This design was run with modified .lib files in place of the original ASAP7 PDK's. Gate delays, capacitances and power were changed (see the excerpt below), so these are not the results of the original ASAP7. The PDK's .lef, .gds and wire RC files are unchanged.

`config.mk`:
```
export PLATFORM = asap7
export DESIGN_NAME = condicionador_botoes
export DESIGN_NICKNAME = d
export VERILOG_FILES = /design/src/rtl/condicionador_botoes_pkg.sv /design/src/rtl/condicionador_botoes_debouncer_bit.sv /design/src/rtl/condicionador_botoes.sv
export SDC_FILE = /design/constraint.sdc
export NUM_CORES = 1
export LEC_CHECK = 0
export BUFFER_PORTS_ARGS = -buffer_cell BUFx2_ASAP7_75t_R
export CAP_MARGIN = 20
export CELL_PAD_IN_SITES_DETAIL_PLACEMENT = 1
export CELL_PAD_IN_SITES_GLOBAL_PLACEMENT = 2
export CORE_AREA = 1 1 18.8 19
export CORNER = WC
export CTS_CLUSTER_DIAMETER = 5
export DETAILED_ROUTE_END_ITERATION = 6
export DIE_AREA = 0 0 19.8 20
export PLACE_DENSITY_LB_ADDON = 0.1
export SYNTH_ARGS = -nofsm -noshare
export SYNTH_HDL_FRONTEND = slang
export SYNTH_SLANG_ARGS = --single-unit
export WC_NLDM_LIB_FILES = /design/modified/asap7sc7p5t_AO_RVT_SS_nldm_211120.lib /design/modified/asap7sc7p5t_INVBUF_RVT_SS_nldm_220122.lib /design/modified/asap7sc7p5t_OA_RVT_SS_nldm_211120.lib /design/modified/asap7sc7p5t_SIMPLE_RVT_SS_nldm_211120.lib /design/modified/asap7sc7p5t_SEQ_RVT_SS_nldm_220123.lib
```
`constraint.sdc`:
```
# times in ps, capacitances in fF
create_clock -name clock -period 1675 [get_ports clock]
set_input_delay 167.5 -clock clock [delete_from_list [all_inputs] [get_ports clock]]
set_output_delay 167.5 -clock clock [all_outputs]
set_load 1 [all_outputs]
```
`src/rtl/condicionador_botoes_pkg.sv`:
```
// Shared definitions for the push-button conditioner: FSM state codes,
// default debounce length and a population-count helper.
package pkg_condicionador;

  localparam int DEBOUNCE_CICLOS_PADRAO = 50000;
  localparam int MAX_BOTOES             = 32;

  typedef enum logic [1:0] {
    OCIOSO      = 2'd0,
    PRESSIONADO = 2'd1,
    INVALIDO    = 2'd2
  } estado_t;

  // Button vectors narrower than MAX_BOTOES are zero-extended by the caller.
  function automatic logic [5:0] popcount(input logic [MAX_BOTOES-1:0] v);
    logic [5:0] soma;
    soma = '0;
    for (int i = 0; i < MAX_BOTOES; i++) begin
      soma = soma + {5'b0, v[i]};
    end
    return soma;
  endfunction

endpackage

```
`src/rtl/condicionador_botoes_debouncer_bit.sv`:
```
// One-bit synchroniser (two flops) followed by a counter debouncer:
// the stable level follows the input only after DEBOUNCE_CICLOS agreeing samples.
module debouncer_bit #(
  parameter int DEBOUNCE_CICLOS = 50000
) (
  input  logic clock,
  input  logic reset,
  input  logic entrada,
  output logic estavel
);

  localparam int                CONT_W  = $clog2(DEBOUNCE_CICLOS);
  localparam logic [CONT_W-1:0] CNT_MAX = CONT_W'(DEBOUNCE_CICLOS - 1);

  logic              s1_q;
  logic              s2_q;
  logic              estavel_q;
  logic [CONT_W-1:0] cnt_q;

  // Any sample agreeing with the stable level restarts the count, so glitches never land.
  always_ff @(posedge clock or negedge reset) begin
    if (!reset) begin
      s1_q      <= 1'b0;
      s2_q      <= 1'b0;
      estavel_q <= 1'b0;
      cnt_q     <= '0;
    end else begin
      s1_q <= entrada;
      s2_q <= s1_q;
      if (s2_q == estavel_q) begin
        cnt_q <= '0;
      end else if (cnt_q == CNT_MAX) begin
        estavel_q <= s2_q;
        cnt_q     <= '0;
      end else begin
        cnt_q <= cnt_q + 1'b1;
      end
    end
  end

  assign estavel = estavel_q;

endmodule

```
`src/rtl/condicionador_botoes.sv`:
```
// Debounces the play buttons and the start button, then accepts exactly one
// pressed button as a held one-hot jogada with a one-cycle acceptance strobe.
module condicionador_botoes
  import pkg_condicionador::*;
#(
  parameter int N_BOTOES        = 8,
  parameter int DEBOUNCE_CICLOS = DEBOUNCE_CICLOS_PADRAO
) (
  input  logic                clock,
  input  logic                reset,
  input  logic [N_BOTOES-1:0] botoes_brutos,
  input  logic                jogar_bruto,
  input  logic                habilita,
  output logic [N_BOTOES-1:0] jogada,
  output logic                jogada_pulso,
  output logic                jogar,
  output logic                multiplo,
  output logic [N_BOTOES-1:0] botoes_limpos,
  output logic [3:0]          db_estado
);

  logic [N_BOTOES:0]   brutos_w;
  logic [N_BOTOES:0]   estavel_w;
  logic [N_BOTOES-1:0] limpos_w;
  logic [5:0]          n_ativos;

  assign brutos_w = {jogar_bruto, botoes_brutos};
  assign limpos_w = estavel_w[N_BOTOES-1:0];
  assign n_ativos = popcount(MAX_BOTOES'(limpos_w));

  for (genvar i = 0; i <= N_BOTOES; i++) begin : g_db
    debouncer_bit #(
      .DEBOUNCE_CICLOS(DEBOUNCE_CICLOS)
    ) u_db (
      .clock   (clock),
      .reset   (reset),
      .entrada (brutos_w[i]),
      .estavel (estavel_w[i])
    );
  end

  logic jogar_est_d_q;
  logic jogar_q;

  always_ff @(posedge clock or negedge reset) begin
    if (!reset) begin
      jogar_est_d_q <= 1'b0;
      jogar_q       <= 1'b0;
    end else begin
      jogar_est_d_q <= estavel_w[N_BOTOES];
      jogar_q       <= estavel_w[N_BOTOES] & ~jogar_est_d_q;
    end
  end

  estado_t             estado_q, estado_d;
  logic [N_BOTOES-1:0] jogada_q, jogada_d;
  logic                pulso_q, pulso_d;
  logic                ignorado_q, ignorado_d;

  always_ff @(posedge clock or negedge reset) begin
    if (!reset) begin
      estado_q   <= OCIOSO;
      jogada_q   <= '0;
      pulso_q    <= 1'b0;
      ignorado_q <= 1'b0;
    end else begin
      estado_q   <= estado_d;
      jogada_q   <= jogada_d;
      pulso_q    <= pulso_d;
      ignorado_q <= ignorado_d;
    end
  end

  // A press seen while disabled stays blocked until every button is released.
  always_comb begin
    estado_d   = estado_q;
    jogada_d   = jogada_q;
    pulso_d    = 1'b0;
    ignorado_d = ignorado_q;
    if (n_ativos == 6'd0) begin
      ignorado_d = 1'b0;
    end else if (!habilita && (estado_q == OCIOSO)) begin
      ignorado_d = 1'b1;
    end
    case (estado_q)
      OCIOSO: begin
        if (n_ativos >= 6'd2) begin
          estado_d = INVALIDO;
        end else if ((n_ativos == 6'd1) && habilita && !ignorado_q) begin
          estado_d = PRESSIONADO;
          jogada_d = limpos_w;
          pulso_d  = 1'b1;
        end
      end
      PRESSIONADO: begin
        if (n_ativos == 6'd0) begin
          estado_d = OCIOSO;
          jogada_d = '0;
        end
      end
      INVALIDO: begin
        jogada_d = '0;
        if (n_ativos == 6'd0) estado_d = OCIOSO;
      end
      default: begin
        estado_d = OCIOSO;
        jogada_d = '0;
      end
    endcase
  end

  assign jogada        = jogada_q;
  assign jogada_pulso  = pulso_q;
  assign jogar         = jogar_q;
  assign multiplo      = (estado_q == INVALIDO);
  assign botoes_limpos = limpos_w;
  assign db_estado     = {2'b00, estado_q};

endmodule

```
`asap7_excerpts/config.mk`:
```
# Some lines of asap7/config.mk
# The design's config.mk overrides what is set with ?=.
export DONT_USE_CELLS          = *x1p*_ASAP7* *xp*_ASAP7*
export DONT_USE_CELLS          += SDF* ICG*
export PLACE_DENSITY ?= 0.60
export MIN_ROUTING_LAYER       ?= M2
export MIN_CLK_ROUTING_LAYER   ?= M4
export MAX_ROUTING_LAYER       ?= M7
```
`asap7_excerpts/tech.lef`:
```
# Some lines of asap7/lef/asap7_tech_1x_201209.lef
LAYER M1
  TYPE ROUTING ;
  DIRECTION VERTICAL ;
  PITCH 0.036 ;
  WIDTH 0.018 ;
END M1
LAYER M2
  TYPE ROUTING ;
  DIRECTION HORIZONTAL ;
  WIDTH 0.018 ;
  PITCH 0.045 0.036 ;
END M2
LAYER M3
  TYPE ROUTING ;
  DIRECTION VERTICAL ;
  PITCH 0.036 ;
  WIDTH 0.018 ;
END M3
LAYER M4
  TYPE ROUTING ;
  DIRECTION HORIZONTAL ;
  PITCH 0.048 ;
  WIDTH 0.024 ;
END M4
LAYER M5
  TYPE ROUTING ;
  DIRECTION VERTICAL ;
  PITCH 0.048 ;
  WIDTH 0.024 ;
END M5
LAYER M6
  TYPE ROUTING ;
  DIRECTION HORIZONTAL ;
  PITCH 0.064 ;
  WIDTH 0.032 ;
END M6
LAYER M7
  TYPE ROUTING ;
  DIRECTION VERTICAL ;
  PITCH 0.064 ;
  WIDTH 0.032 ;
  TYPE ROUTING ;
  DIRECTION VERTICAL ;
END M7
# Some lines of asap7/lef/asap7sc7p5t_28_R_1x_220121a.lef
SITE asap7sc7p5t
  CLASS CORE ;
  SIZE 0.054 BY 0.270 ;
END asap7sc7p5t
```
`asap7_excerpts/setRC.tcl`:
```
# Some lines of asap7/setRC.tcl
# kohm/um and fF/um, for estimates until the routed wires are extracted.
set_layer_rc -layer M2 -resistance 4.62311E-02 -capacitance 1.84542E-01
set_layer_rc -layer M3 -resistance 3.63251E-02 -capacitance 1.53955E-01
set_layer_rc -layer M4 -resistance 2.03083E-02 -capacitance 1.89434E-01
set_layer_rc -layer M5 -resistance 1.93005E-02 -capacitance 1.71593E-01
set_layer_rc -layer M6 -resistance 1.18619E-02 -capacitance 1.76146E-01
set_layer_rc -layer M7 -resistance 1.25311E-02 -capacitance 1.47030E-01
set_wire_rc -signal -resistance 3.23151E-02 -capacitance 1.73323E-01
set_wire_rc -clock -resistance 5.13971E-02 -capacitance 1.44549E-01
```
`asap7_excerpts/modified/cells.lib`:
```
/* modified .lib: these are not the original PDK's values */
/* Excerpt of the modified library that the flow read. It holds, for a selection of cell families,
   the type with the most total area after synthesis (run 1). Some cells of the worst setup path
   after layout (run 1) are included. Delay tables are given for some arcs of that path, cut to the
   rows and columns near its slews and loads. Of an arc's conditions, only those that set its delay
   on the path are kept. The other tables are samples, cut to their first index points. Units and
   nominal conditions, the same in each file, are given once. Everything else is left out. */
/* /design/modified/asap7sc7p5t_AO_RVT_SS_nldm_211120.lib (modified) */
library (asap7sc7p5t_AO_RVT_SS_nldm_211120) {
  delay_model : table_lookup;
  capacitive_load_unit (1,ff);
  leakage_power_unit : "1pW";
  time_unit : "1ps";
  voltage_unit : "1V";
  nom_voltage : 0.63;
  lu_table_template (delay_template_7x7_x1) {
    variable_1 : input_net_transition;
    variable_2 : total_output_net_capacitance;
  }
  cell (AO21x1_ASAP7_75t_R) {
    area : 0.08748;
    leakage_power () {
      value : 1611.53;
    }
    pin (Y) {
      direction : output;
      function : "(A1 * A2) + (B)";
      timing () {
        related_pin : "A1";
        timing_sense : positive_unate;
        timing_type : combinational;
        cell_rise (delay_template_7x7_x1) {
          index_1 ("5, 10, 20");
          index_2 ("0.72, 1.44");
          values ( \
            "38.0221, 46.113", \
            "39.9678, 48.0635", \
            "43.7311, 51.7739" \
          );
        }
      }
    }
    pin (A1) {
      direction : input;
      capacitance : 0.607117;
    }
    pin (A2) {
      direction : input;
      capacitance : 0.623337;
    }
    pin (B) {
      direction : input;
      capacitance : 0.624386;
    }
  }
}
/* /design/modified/asap7sc7p5t_INVBUF_RVT_SS_nldm_220122.lib (modified) */
library (asap7sc7p5t_INVBUF_RVT_SS_nldm_211120) {
  lu_table_template (delay_template_7x7_x1) {
    variable_1 : input_net_transition;
    variable_2 : total_output_net_capacitance;
  }
  cell (BUFx2_ASAP7_75t_R) {
    area : 0.0729;
    leakage_power () {
      value : 1263.55;
    }
    pin (Y) {
      direction : output;
      function : "A";
      timing () {
        related_pin : "A";
        timing_sense : positive_unate;
        timing_type : combinational;
        cell_rise (delay_template_7x7_x1) {
          index_1 ("5, 10, 20");
          index_2 ("1.44, 2.88, 5.76");
          values ( \
            "30.997, 37.7251, 49.9941", \
            "33.4063, 40.1645, 52.3072", \
            "37.9692, 44.6664, 56.9467" \
          );
        }
      }
    }
    pin (A) {
      direction : input;
      capacitance : 0.53689;
    }
  }
  cell (INVx1_ASAP7_75t_R) {
    area : 0.04374;
    leakage_power () {
      value : 410.152;
    }
    pin (Y) {
      direction : output;
      function : "!A";
      timing () {
        related_pin : "A";
        timing_sense : negative_unate;
        timing_type : combinational;
        cell_rise (delay_template_7x7_x1) {
          index_1 ("5, 10, 20");
          index_2 ("0.72, 1.44");
          values ( \
            "10.2341, 15.062", \
            "12.0567, 16.9179", \
            "15.6663, 20.6297" \
          );
        }
      }
    }
    pin (A) {
      direction : input;
      capacitance : 0.584554;
    }
  }
}
/* /design/modified/asap7sc7p5t_OA_RVT_SS_nldm_211120.lib (modified) */
library (asap7sc7p5t_OA_RVT_SS_nldm_211120) {
  lu_table_template (delay_template_7x7_x1) {
    variable_1 : input_net_transition;
    variable_2 : total_output_net_capacitance;
  }
  cell (OAI21x1_ASAP7_75t_R) {
    area : 0.11664;
    leakage_power () {
      value : 1890.12;
    }
    pin (Y) {
      direction : output;
      function : "(!A1 * !A2) + (!B)";
      timing () {
        related_pin : "A1";
        timing_sense : negative_unate;
        timing_type : combinational;
        cell_rise (delay_template_7x7_x1) {
          index_1 ("5, 10, 20");
          index_2 ("0.72, 1.44, 2.88");
          values ( \
            "15.4143, 20.1841, 29.577", \
            "16.8534, 21.6004, 31.0609", \
            "19.9394, 24.6984, 34.1762" \
          );
        }
      }
    }
    pin (A1) {
      direction : input;
      capacitance : 1.26474;
    }
    pin (A2) {
      direction : input;
      capacitance : 1.07547;
    }
    pin (B) {
      direction : input;
      capacitance : 1.4361;
    }
  }
}
/* /design/modified/asap7sc7p5t_SIMPLE_RVT_SS_nldm_211120.lib (modified) */
library (asap7sc7p5t_SIMPLE_RVT_SS_nldm_211120) {
  lu_table_template (delay_template_7x7_x1) {
    variable_1 : input_net_transition;
    variable_2 : total_output_net_capacitance;
  }
  power_lut_template (power_template_7x7_x1) {
    variable_1 : input_transition_time;
    variable_2 : total_output_net_capacitance;
  }
  cell (AND2x4_ASAP7_75t_R) {
    area : 0.1458;
    pin (Y) {
      direction : output;
      function : "(A * B)";
      timing () {
        related_pin : "B";
        timing_sense : positive_unate;
        timing_type : combinational;
        cell_rise (delay_template_7x7_x1) {
          index_1 ("10, 20");
          index_2 ("2.88, 5.76");
          values ( \
            "40.8542, 48.9496", \
            "45.6591, 53.7284" \
          );
        }
      }
    }
    pin (A) {
      direction : input;
      capacitance : 1.07668;
    }
    pin (B) {
      direction : input;
      capacitance : 1.03381;
    }
  }
  cell (AND3x1_ASAP7_75t_R) {
    area : 0.08748;
    leakage_power () {
      value : 768.978;
    }
    pin (Y) {
      direction : output;
      function : "(A * B * C)";
      internal_power () {
        related_pin : "C";
        rise_power (power_template_7x7_x1) {
          index_1 ("5, 10, 20");
          index_2 ("0.72, 1.44, 2.88");
          values ( \
            "0.112272, 0.116444, 0.120734", \
            "0.109592, 0.113672, 0.117957", \
            "0.10586, 0.109681, 0.113875" \
          );
        }
      }
    }
    pin (A) {
      direction : input;
      capacitance : 0.619995;
    }
    pin (B) {
      direction : input;
      capacitance : 0.57758;
    }
    pin (C) {
      direction : input;
      capacitance : 0.576688;
    }
  }
  cell (FAx1_ASAP7_75t_R) {
    area : 0.20412;
    leakage_power () {
      value : 1523.26;
    }
    pin (CON) {
      direction : output;
      function : "(!A * !B) + (!A * !CI) + (!B * !CI)";
      timing () {
        related_pin : "A";
        timing_sense : negative_unate;
        timing_type : combinational;
        cell_rise (delay_template_7x7_x1) {
          index_1 ("5, 10");
          index_2 ("0.72, 1.44");
          values ( \
            "43.8264, 57.8469", \
            "46.3864, 60.4498" \
          );
        }
      }
    }
    pin (SN) {
      direction : output;
      function : "(A * B * !CI) + (A * !B * CI) + (!A * B * CI) + (!A * !B * !CI)";
    }
    pin (A) {
      direction : input;
      capacitance : 2.08496;
    }
    pin (B) {
      direction : input;
      capacitance : 2.28131;
    }
    pin (CI) {
      direction : input;
      capacitance : 1.73116;
    }
  }
  cell (NAND2x1_ASAP7_75t_R) {
    area : 0.08748;
    leakage_power () {
      value : 815.92;
    }
    pin (Y) {
      direction : output;
      function : "(!A) + (!B)";
      timing () {
        related_pin : "A";
        timing_sense : negative_unate;
        timing_type : combinational;
        cell_rise (delay_template_7x7_x1) {
          index_1 ("5, 10, 20");
          index_2 ("0.72, 1.44");
          values ( \
            "19.1722, 25.2514", \
            "21.2781, 27.4095", \
            "25.8092, 31.9034" \
          );
        }
      }
      internal_power () {
        related_pin : "B";
        rise_power (power_template_7x7_x1) {
          index_1 ("5, 10");
          index_2 ("0.72, 1.44");
          values ( \
            "0.196639, 0.20279", \
            "0.188563, 0.196265" \
          );
        }
      }
    }
    pin (A) {
      direction : input;
      capacitance : 0.943397;
    }
    pin (B) {
      direction : input;
      capacitance : 0.942933;
    }
  }
  cell (NOR2x1_ASAP7_75t_R) {
    area : 0.08748;
    leakage_power () {
      value : 1095.55;
    }
    pin (Y) {
      direction : output;
      function : "(!A * !B)";
      timing () {
        related_pin : "A";
        timing_sense : negative_unate;
        timing_type : combinational;
        cell_rise (delay_template_7x7_x1) {
          index_1 ("5, 10");
          index_2 ("0.72, 1.44");
          values ( \
            "17.5703, 23.4294", \
            "19.6268, 25.5294" \
          );
        }
      }
    }
    pin (A) {
      direction : input;
      capacitance : 0.977813;
    }
    pin (B) {
      direction : input;
      capacitance : 0.99388;
    }
  }
  cell (OR3x1_ASAP7_75t_R) {
    area : 0.08748;
    leakage_power () {
      value : 1021.48;
    }
    pin (Y) {
      direction : output;
      function : "(A) + (B) + (C)";
      timing () {
        related_pin : "C";
        timing_sense : positive_unate;
        timing_type : combinational;
        cell_fall (delay_template_7x7_x1) {
          index_1 ("40, 80, 160");
          index_2 ("1.44, 2.88");
          values ( \
            "102.076, 118.631", \
            "113.329, 130.287", \
            "128.946, 146.771" \
          );
        }
      }
    }
    pin (A) {
      direction : input;
      capacitance : 0.653523;
    }
    pin (B) {
      direction : input;
      capacitance : 0.607975;
    }
    pin (C) {
      direction : input;
      capacitance : 0.608595;
    }
  }
  cell (TIEHIx1_ASAP7_75t_R) {
    area : 0.04374;
    leakage_power () {
      value : 0.598116;
    }
    pin (H) {
      direction : output;
      function : "1";
    }
  }
  cell (XOR2x2_ASAP7_75t_R) {
    area : 0.16038;
    leakage_power () {
      value : 1843.26;
    }
    pin (Y) {
      direction : output;
      function : "(A * !B) + (!A * B)";
      timing () {
        related_pin : "B";
        timing_sense : negative_unate;
        timing_type : combinational;
        when : "A";
        cell_rise (delay_template_7x7_x1) {
          index_1 ("40, 80, 160");
          index_2 ("1.44, 2.88, 5.76");
          values ( \
            "59.334, 65.2409, 75.4546", \
            "69.1396, 75.0317, 85.2631", \
            "83.0079, 88.9668, 99.1802" \
          );
        }
      }
    }
    pin (A) {
      direction : input;
      capacitance : 0.965871;
    }
    pin (B) {
      direction : input;
      capacitance : 1.02732;
    }
  }
}
/* /design/modified/asap7sc7p5t_SEQ_RVT_SS_nldm_220123.lib (modified) */
library (asap7sc7p5t_SEQ_RVT_SS_nldm_220123) {
  lu_table_template (delay_template_7x7) {
    variable_1 : input_net_transition;
    variable_2 : total_output_net_capacitance;
  }
  power_lut_template (passive_power_template_7x1) {
    variable_1 : input_transition_time;
  }
  cell (DFFASRHQNx1_ASAP7_75t_R) {
    area : 0.37908;
    leakage_power () {
      value : 3523.86;
    }
    pin (QN) {
      direction : output;
      function : "IQN";
      timing () {
        related_pin : "CLK";
        timing_sense : non_unate;
        timing_type : rising_edge;
        cell_fall (delay_template_7x7) {
          index_1 ("20, 40");
          index_2 ("2.88, 5.76, 11.52");
          values ( \
            "119.282, 141.676, 177.299", \
            "126.818, 149.197, 184.859" \
          );
        }
      }
    }
    pin (CLK) {
      direction : input;
      capacitance : 0.464361;
      internal_power () {
        when : "(!D * !RESETN * !SETN * !QN)";
        rise_power (passive_power_template_7x1) {
          index_1 ("5, 10, 20");
          values ( \
            "0.225004, 0.223338, 0.220698" \
          );
        }
      }
    }
    pin (D) {
      direction : input;
      capacitance : 0.564758;
    }
    pin (RESETN) {
      direction : input;
      capacitance : 0.753307;
    }
    pin (SETN) {
      direction : input;
      capacitance : 1.09826;
    }
    ff (IQN,IQNN) {
      clear : "!SETN";
      clocked_on : "CLK";
      next_state : "!D";
      preset : "!RESETN";
    }
  }
}
```
# results with the modified .lib
**Use of the excerpt's cells after synthesis (run 1)**

Instances and area:

| library cell | number | area of all instances (µm²) |
|---|---|---|
| DFFASRHQNx1 | 185 | 70.130 |
| AND3x1 | 112 | 9.798 |
| NAND2x1 | 100 | 8.748 |
| XOR2x2 | 32 | 5.132 |
| OR3x1 | 48 | 4.199 |
| INVx1 | 74 | 3.237 |
| OAI21x1 | 19 | 2.216 |
| BUFx2 | 19 | 1.385 |
| NOR2x1 | 6 | 0.525 |
| FAx1 | 1 | 0.204 |
| AO21x1 | 2 | 0.175 |
| AND2x4 | 1 | 0.146 |
| TIEHIx1 | 1 | 0.044 |
| types not in the excerpt (17) | 182 | 18.896 |
| all cells | 782 | 124.834 |

**Cell delays on the worst setup path of the routed design (run 1)**

Loads are pin plus wire capacitance. Wire resistance can move a delay away from a plain table lookup.

- Path type: register to register
- Launch clock arrival: 168.9 ps

Arc by arc:

| library cell | arc | edges | wire delay to the input (ps) | slew at the input (ps) | load (fF) | cell delay (ps) | arrival at the output (ps) |
|---|---|---|---|---|---|---|---|
| DFFASRHQNx1 | CLK to QN | rise to fall | 0.0 | 33.3 | 3.83 | 131.5 | 300.4 |
| OR5x2 | D to Y | fall to fall | 0.4 | 77.4 | 3.91 | 202.2 | 503.0 |
| OR5x2 | E to Y | fall to fall | 0.4 | 87.5 | 3.06 | 198.0 | 701.4 |
| OR5x2 | E to Y | fall to fall | 0.4 | 77.6 | 3.47 | 199.4 | 901.2 |
| OR3x1 | C to Y | fall to fall | 0.3 | 82.2 | 1.66 | 116.3 | 1017.8 |
| XOR2x2 | B to Y | fall to rise | 0.1 | 54.7 | 1.08 | 61.5 | 1079.4 |
| AND2x4 | B to Y | rise to rise | 0.1 | 17.7 | 0.60 | 38.2 | 1117.6 |

- Arrival: 1117.6 ps
- Data required time: 1809.6 ps
- Path slack: 691.9 ps

# results with the modified .lib
==> impl_metrics.json, run 1 <==
{
  "cp.buffers_inverters": 0,
  "cts_tree": "done",
  "reg2reg_from": "g_db[1].u_db.cnt_q[1]",
  "max_slew_margin_pct": 14.0,
  "syn_avg_cell_area_um2": 0.160,
  "clk_pin_slew_ps": 33,
  "finalSetupViolCount": 0,
  "reg2reg_depth": 6,
  "cts.path.max_buffers": 2,
  "clkLatencyLatePin_ps": 170,
  "final_cell_area_um2": 144,
  "grt_pass1_vias": 7239,
  "synth_most_common_cell": "DFFASRHQNx1",
  "htree_levels": 4,
  "seq_area_frac_synth_pct": 56.2,
  "via_per_inst": 6.46,
  "crit_type": "register to register",
  "critPathCapture": "g_db[1].u_db.cnt_q[15]",
  "synth_area_um2": 125,
  "yosys.area.top_type_share_pct": 56.2,
  "cts_num_sinks": 185,
  "cp_max_fo": 5,
  "crit_slowest_cell": "OR5x2",
  "synth_seq_cells": 185,
  "timing.fmax_ghz": 1.02,
  "dp_slack_ps": 694,
  "synth_area_leader_cell": "DFFASRHQNx1",
  "rsz0062_at_grt": "false",
  "io_buffers": 32,
  "drt_pass1_iterations": 3,
  "drc": 0,
  "io_pins": 35,
  "hold_viol": 0,
  "run_status": "finished, final reports clean",
  "insertedDiodeCount": 0,
  "crit-reg2reg-capture": "g_db[1].u_db.cnt_q[15]",
  "nets": 1023,
  "worst_setup_path_end_kind": "register",
  "synth.area.top_cells": "DFFASRHQNx1, AND3x1, NAND2x1",
  "fp.dieH_um": 20,
  "ys_warn_count": 1,
  "synth_compound_area_share_pct": 4.18,
  "start_util_pct": 39.4,
  "drt_iter0_drc": 187,
  "drv_cap": 0,
  "tightest_slew_ps": 275,
  "total_leakage_power_uw": 1.03,
  "power.density_nw_per_um2": 1320,
  "fin_ws_ps": 692,
  "dpl_cell_area_um2": 138,
  "gp_congestion": 0.531,
  "grtUsageTotal_pct": 6.65,
  "grt_pass1_wl_um": 3470,
  "cp-start-kind": "register",
  "regArea_um2": 70.1,
  "synth-xor-area-share_pct": 5.27,
  "hp-class": "input port to async pin",
  "tns_ps": 0,
  "synth_cells": 782,
  "drt-total-wl_um": 2070,
  "drive_gt1_share_pct": 21.4,
  "synth_fa_ha_area_share_pct": 0.269,
  "path_depth": 6,
  "max_stage_delay_ps": 202,
  "crit_family": "simple AND/OR/NAND/NOR gates",
  "die-area_um2": 396,
  "crit_path_start": "g_db[1].u_db.cnt_q[1]",
  "vdd_drop_max_uv": 549,
  "multiInputGateArea_um2": 50.0,
  "dp_cells": 1114,
  "core_um2": 317,
  "globalRouteOverflowTotal": 0,
  "path_cells": "OR5x2 -> OR5x2 -> OR5x2 -> OR3x1 -> XOR2x2 -> AND2x4",
  "finClkSkew_ps": 11.3,
  "total_power_uw": 190,
  "die_x_um": 19.8,
  "syn_to_final_growth_pct": 15.7,
  "ant_nets": 0,
  "cp.required_ps": 1810,
  "fillers": 1979,
  "root_buffer": "BUFx4",
  "r2r_setup_slack_ps": 692,
  "via_count": 7455,
  "stdcell_count": 1154,
  "period_share_pct": 58.7,
  "drv_slew": 0,
  "num_rows": 66,
  "synthSimpleGateAreaFrac_pct": 30.3,
  "post_drt_wl_per_cell_um": 1.79,
  "min_period_ps": 983,
  "path_common_cell": "OR5x2",
  "grt_start_max_net_pins": 82,
  "hpwl_um": 1430,
  "cts_buffers": 17,
  "synth_ff_type": "DFFASRHQNx1",
  "critical_path_arrival_ps": 1118,
  "synth_cell_types": 30,
  "synthArstFlopShare_pct": 100,
  "synth_comb_area_leader": "simple AND/OR/NAND/NOR gates",
  "ys_top_cells_by_count": "DFFASRHQNx1, AND3x1, NAND2x1, INVx1, OR3x1"
}
-- metrics by stage --
step           util (%)  hold WS, ps
5_1_grt            45.6         13.7
3_3_place_gp       43.6         73.8
4_1_cts            45.6         21.3
6_report           45.6         12.2
3_5_place_dp       43.6         74.9
2_1_floorplan         -         73.6
-- layer usage --
metal | wire [um] | up-vias | global-route usage [%]
M3 | 1010 | 147 | 12.9
M5 | 53 | 0 | 2.11
M4 | 81 | 36 | 1.77
M1 | - | 2886 | -
M7 | 0 | - | 0
M6 | 0 | 0 | 0
M2 | 924 | 4386 | 15.9
-- cell usage in the layout, fill, tap and decap left out, drive strengths merged, types with 5 or more instances in the layout --
cell type and instances:
DFFASRHQN 185, TIEHI 185, AND3 112, NAND2 100, INV 76, BUF 72
OR3 48, AND2 44, OR2 44, XOR2 32, OR4 25, OAI21 19
OR5 18, OA21 12, AND4 10, XNOR2 9, OAI22 8, NOR2 6
AND5 5
-- area by class of cell --
cell class                      count  area share (%)
Clock inverter                      2           0.101
Multi-Input combinational cell    502            34.6
Inverter                           74            2.24
Tie cell                          187            5.66
Tap cell                          132            2.66
Sequential cell                   185            48.5
Clock buffer                       29            3.90
Timing Repair Buffer               43            2.30
-- worst reg2reg max path, delay by kind of cell, from the launching register on --
family	cells	stage delay (ps)
simple gates	5	756
xor+xnor	1	62
flops	1	132
-- worst min path at each step --
stage,end,slack [ps]
floorplan,g_db[0].u_db.s2_q,74
global placement,g_db[5].u_db.s2_q,74
detailed placement,g_db[4].u_db.s2_q,75
CTS,g_db[6].u_db.cnt_q[13],21
global route,g_db[6].u_db.cnt_q[13],14
finish,g_db[6].u_db.cnt_q[13],12
-- cells by family (layout without fill, tap and decap cells) --
kind of cell,after synthesis,count (layout)
AND/OR/NAND/NOR,415,415
flip-flops,185,185
buffers and inverters,93,148
AO/OA/AOI/OAI,44,44
XOR/XNOR,41,41
adder cells (fa/ha/maj),2,2
other,2,187
-- registers in the layout (all words and copies together) (netlist names) --
| name | count |
|---|---|
| g_db.u_db.cnt_q | 144 |
| g_db.u_db.estavel | 9 |
| g_db.u_db.s1_q | 9 |
| g_db.u_db.s2_q | 9 |
| jogada | 8 |
| estado_q | 2 |
| ignorado_q | 1 |
| jogada_pulso | 1 |
| jogar | 1 |
| jogar_est_d_q | 1 |
-- where the power goes --
group	total, uW	leakage [uW]	switching [uW]	internal [uW]
clock network	109	0.0781	37.5	71.7
logic	12.0	0.635	7.14	4.20
registers	69.2	0.319	2.19	66.7
-- what timing repair did --
item / CTS / global route
setup buffers: 0 / 0
endpoints found under the hold margin: 9 / 0
hold buffers: 9 / 0
gates resized for setup: 0 / 0
setup endpoints to repair: 0 / 0
Note: power is estimated with default switching activity, not from simulation.
==> run 2: changes to the inputs <==
==> constraint.sdc (replaced) <==
# times in ps, capacitances in fF
create_clock -name clock -period 870 [get_ports clock]
set_input_delay 87 -clock clock [delete_from_list [all_inputs] [get_ports clock]]
set_output_delay 87 -clock clock [all_outputs]
set_load 1 [all_outputs]
# results with the modified .lib
==> impl_metrics.json, run 2 (synthesis gave the netlist of run 1 again) <==
{
  "hold_viol": 0,
  "wirelength_m2_um": 952,
  "stdcell_count": 1222,
  "drv_cap": 0,
  "ant_nets": 0,
  "route.m3.wl_um": 1070,
  "drive_gt1_share_pct": 26.4,
  "fp.dieH_um": 20,
  "run_status": "finished, final reports clean",
  "gp_congestion": 0.542,
  "grt_pass1_wl_um": 3610,
  "dp_cells": 1159,
  "finalSetupViolCount": 0,
  "min_period_ps": 844,
  "io_buffers": 32,
  "cp.required_ps": 1005,
  "root_buffer": "BUFx4",
  "clkLatencyLatePin_ps": 171,
  "reg2reg_depth": 6,
  "nets": 1090,
  "drt-total-wl_um": 2170,
  "critical_path_arrival_ps": 979,
  "hpwl_um": 1490,
  "io_pins": 35,
  "crit-reg2reg-capture": "g_db[3].u_db.cnt_q[15]",
  "power.density_nw_per_um2": 2430,
  "finClkSkew_ps": 11.5,
  "reg2reg_from": "g_db[3].u_db.cnt_q[4]",
  "syn_to_final_growth_pct": 19.7,
  "core_um2": 317,
  "timing.fmax_ghz": 1.18,
  "hp-class": "input port to async pin",
  "drv_slew": 0,
  "cp_max_fo": 4,
  "tightest_slew_ps": 270,
  "largest_reg_flops": 144,
  "globalRouteOverflowTotal": 0,
  "max_slew_margin_pct": 15.5,
  "via_count": 7874,
  "cts.path.max_buffers": 2,
  "insertedDiodeCount": 0,
  "rsz0062_at_grt": "false",
  "cp-start-kind": "register",
  "r2r_setup_slack_ps": 26,
  "grt_pass1_vias": 7541,
  "final_cell_mix": "DFFASRHQNx1, TIEHIx1, AND3x1",
  "start_util_pct": 39.4,
  "drt_pass1_iterations": 3,
  "die-area_um2": 396,
  "post_drt_wl_per_cell_um": 1.77,
  "num_rows": 66,
  "worst_setup_path_end_kind": "register",
  "drc": 0,
  "route.m4.wl_um": 108,
  "cts_tree": "done",
  "total_leakage_power_uw": 1.09,
  "crit_type": "register to register",
  "vdd_drop_max_uv": 1130,
  "die_x_um": 19.8,
  "grt_start_max_net_pins": 93,
  "htree_levels": 4,
  "grtUsageTotal_pct": 6.93,
  "fin_ws_ps": 25.8,
  "cts_num_sinks": 185,
  "dp_slack_ps": -2.85,
  "largest-register": "g_db.u_db.cnt_q",
  "via_per_inst": 6.44,
  "drt_iter0_drc": 179,
  "cts_buffers": 17,
  "clk_pin_slew_ps": 35,
  "period_share_pct": 97.0
}
[run 2: cell count changes in the layout (fill, tap and decap cells not counted), sizes merged]
cell / before / now
BUF: 72 / 135
INV: 76 / 81
[run 2: layer usage]
layer,vias to the layer above,global-route usage [%],part of all wire (%)
M7,-,0,0
M3,222,13.6,49
M5,0,1.85,1.9
M6,0,0,0
M4,36,1.66,5.0
M2,4595,17.0,44
M1,3021,-,-
[run 2: layout make-up]
type,instances,area (um2)
clock inverter,7,0.569
tap,132,3.85
sequential,185,70.1
tie,187,8.18
fill,2020,167
timing repair buffer,110,8.37
multi-input combinational,502,50.0
inverter,74,3.24
clock buffer,25,5.07
[run 2: worst max path at each step]
stage	start	endpoint	slack, ps	cells after the start
final	g_db[3].u_db.cnt_q[4]	g_db[3].u_db.cnt_q[15]	26	6
after global routing	g_db[3].u_db.cnt_q[4]	g_db[3].u_db.cnt_q[15]	6	6
after CTS	g_db[3].u_db.cnt_q[4]	g_db[3].u_db.cnt_q[15]	24	6
after detailed placement	g_db[0].u_db.estavel	jogada[7]	-3	8
after global placement	g_db[0].u_db.estavel	jogada[5]	15	8
after floorplan	g_db[1].u_db.cnt_q[1]	g_db[1].u_db.cnt_q[15]	-52	6
[run 2: critical path, stage by stage (launching register included)]
cell,delay [ps]
DFFASRHQNx1,118
OR5x1,158
OR5x1,157
OR4x1,156
OR3x1,118
XOR2x2,60
AND2x2,41
[run 2: where the power goes]
| part | total (uW) | leakage [uW] | switching, uW | internal, uW |
|---|---|---|---|---|
| sequential | 131 | 0.319 | 2.69 | 128 |
| clock | 204 | 0.0751 | 75.2 | 128 |
| combinational | 27.8 | 0.694 | 16.2 | 11.0 |
[run 2: metrics by stage]
stage	hold slack, ps	util, %	power [uW]	instance area [um2]	TNS, ps
CTS	11.2	47.2	367	149	0
finish	13.1	47.2	363	149	0
floorplan	56.2	-	152	133	-172
detailed placement	74.5	44.7	161	141	-14.4
global route	7.74	47.2	374	149	0
global placement	74.0	44.7	160	141	0
[run 2: timing repair]
item                                    CTS  global route
setup buffers                             1             0
endpoints found under the hold margin    75             0
hold buffers                             30             0
endpoints found under the setup margin    8             0
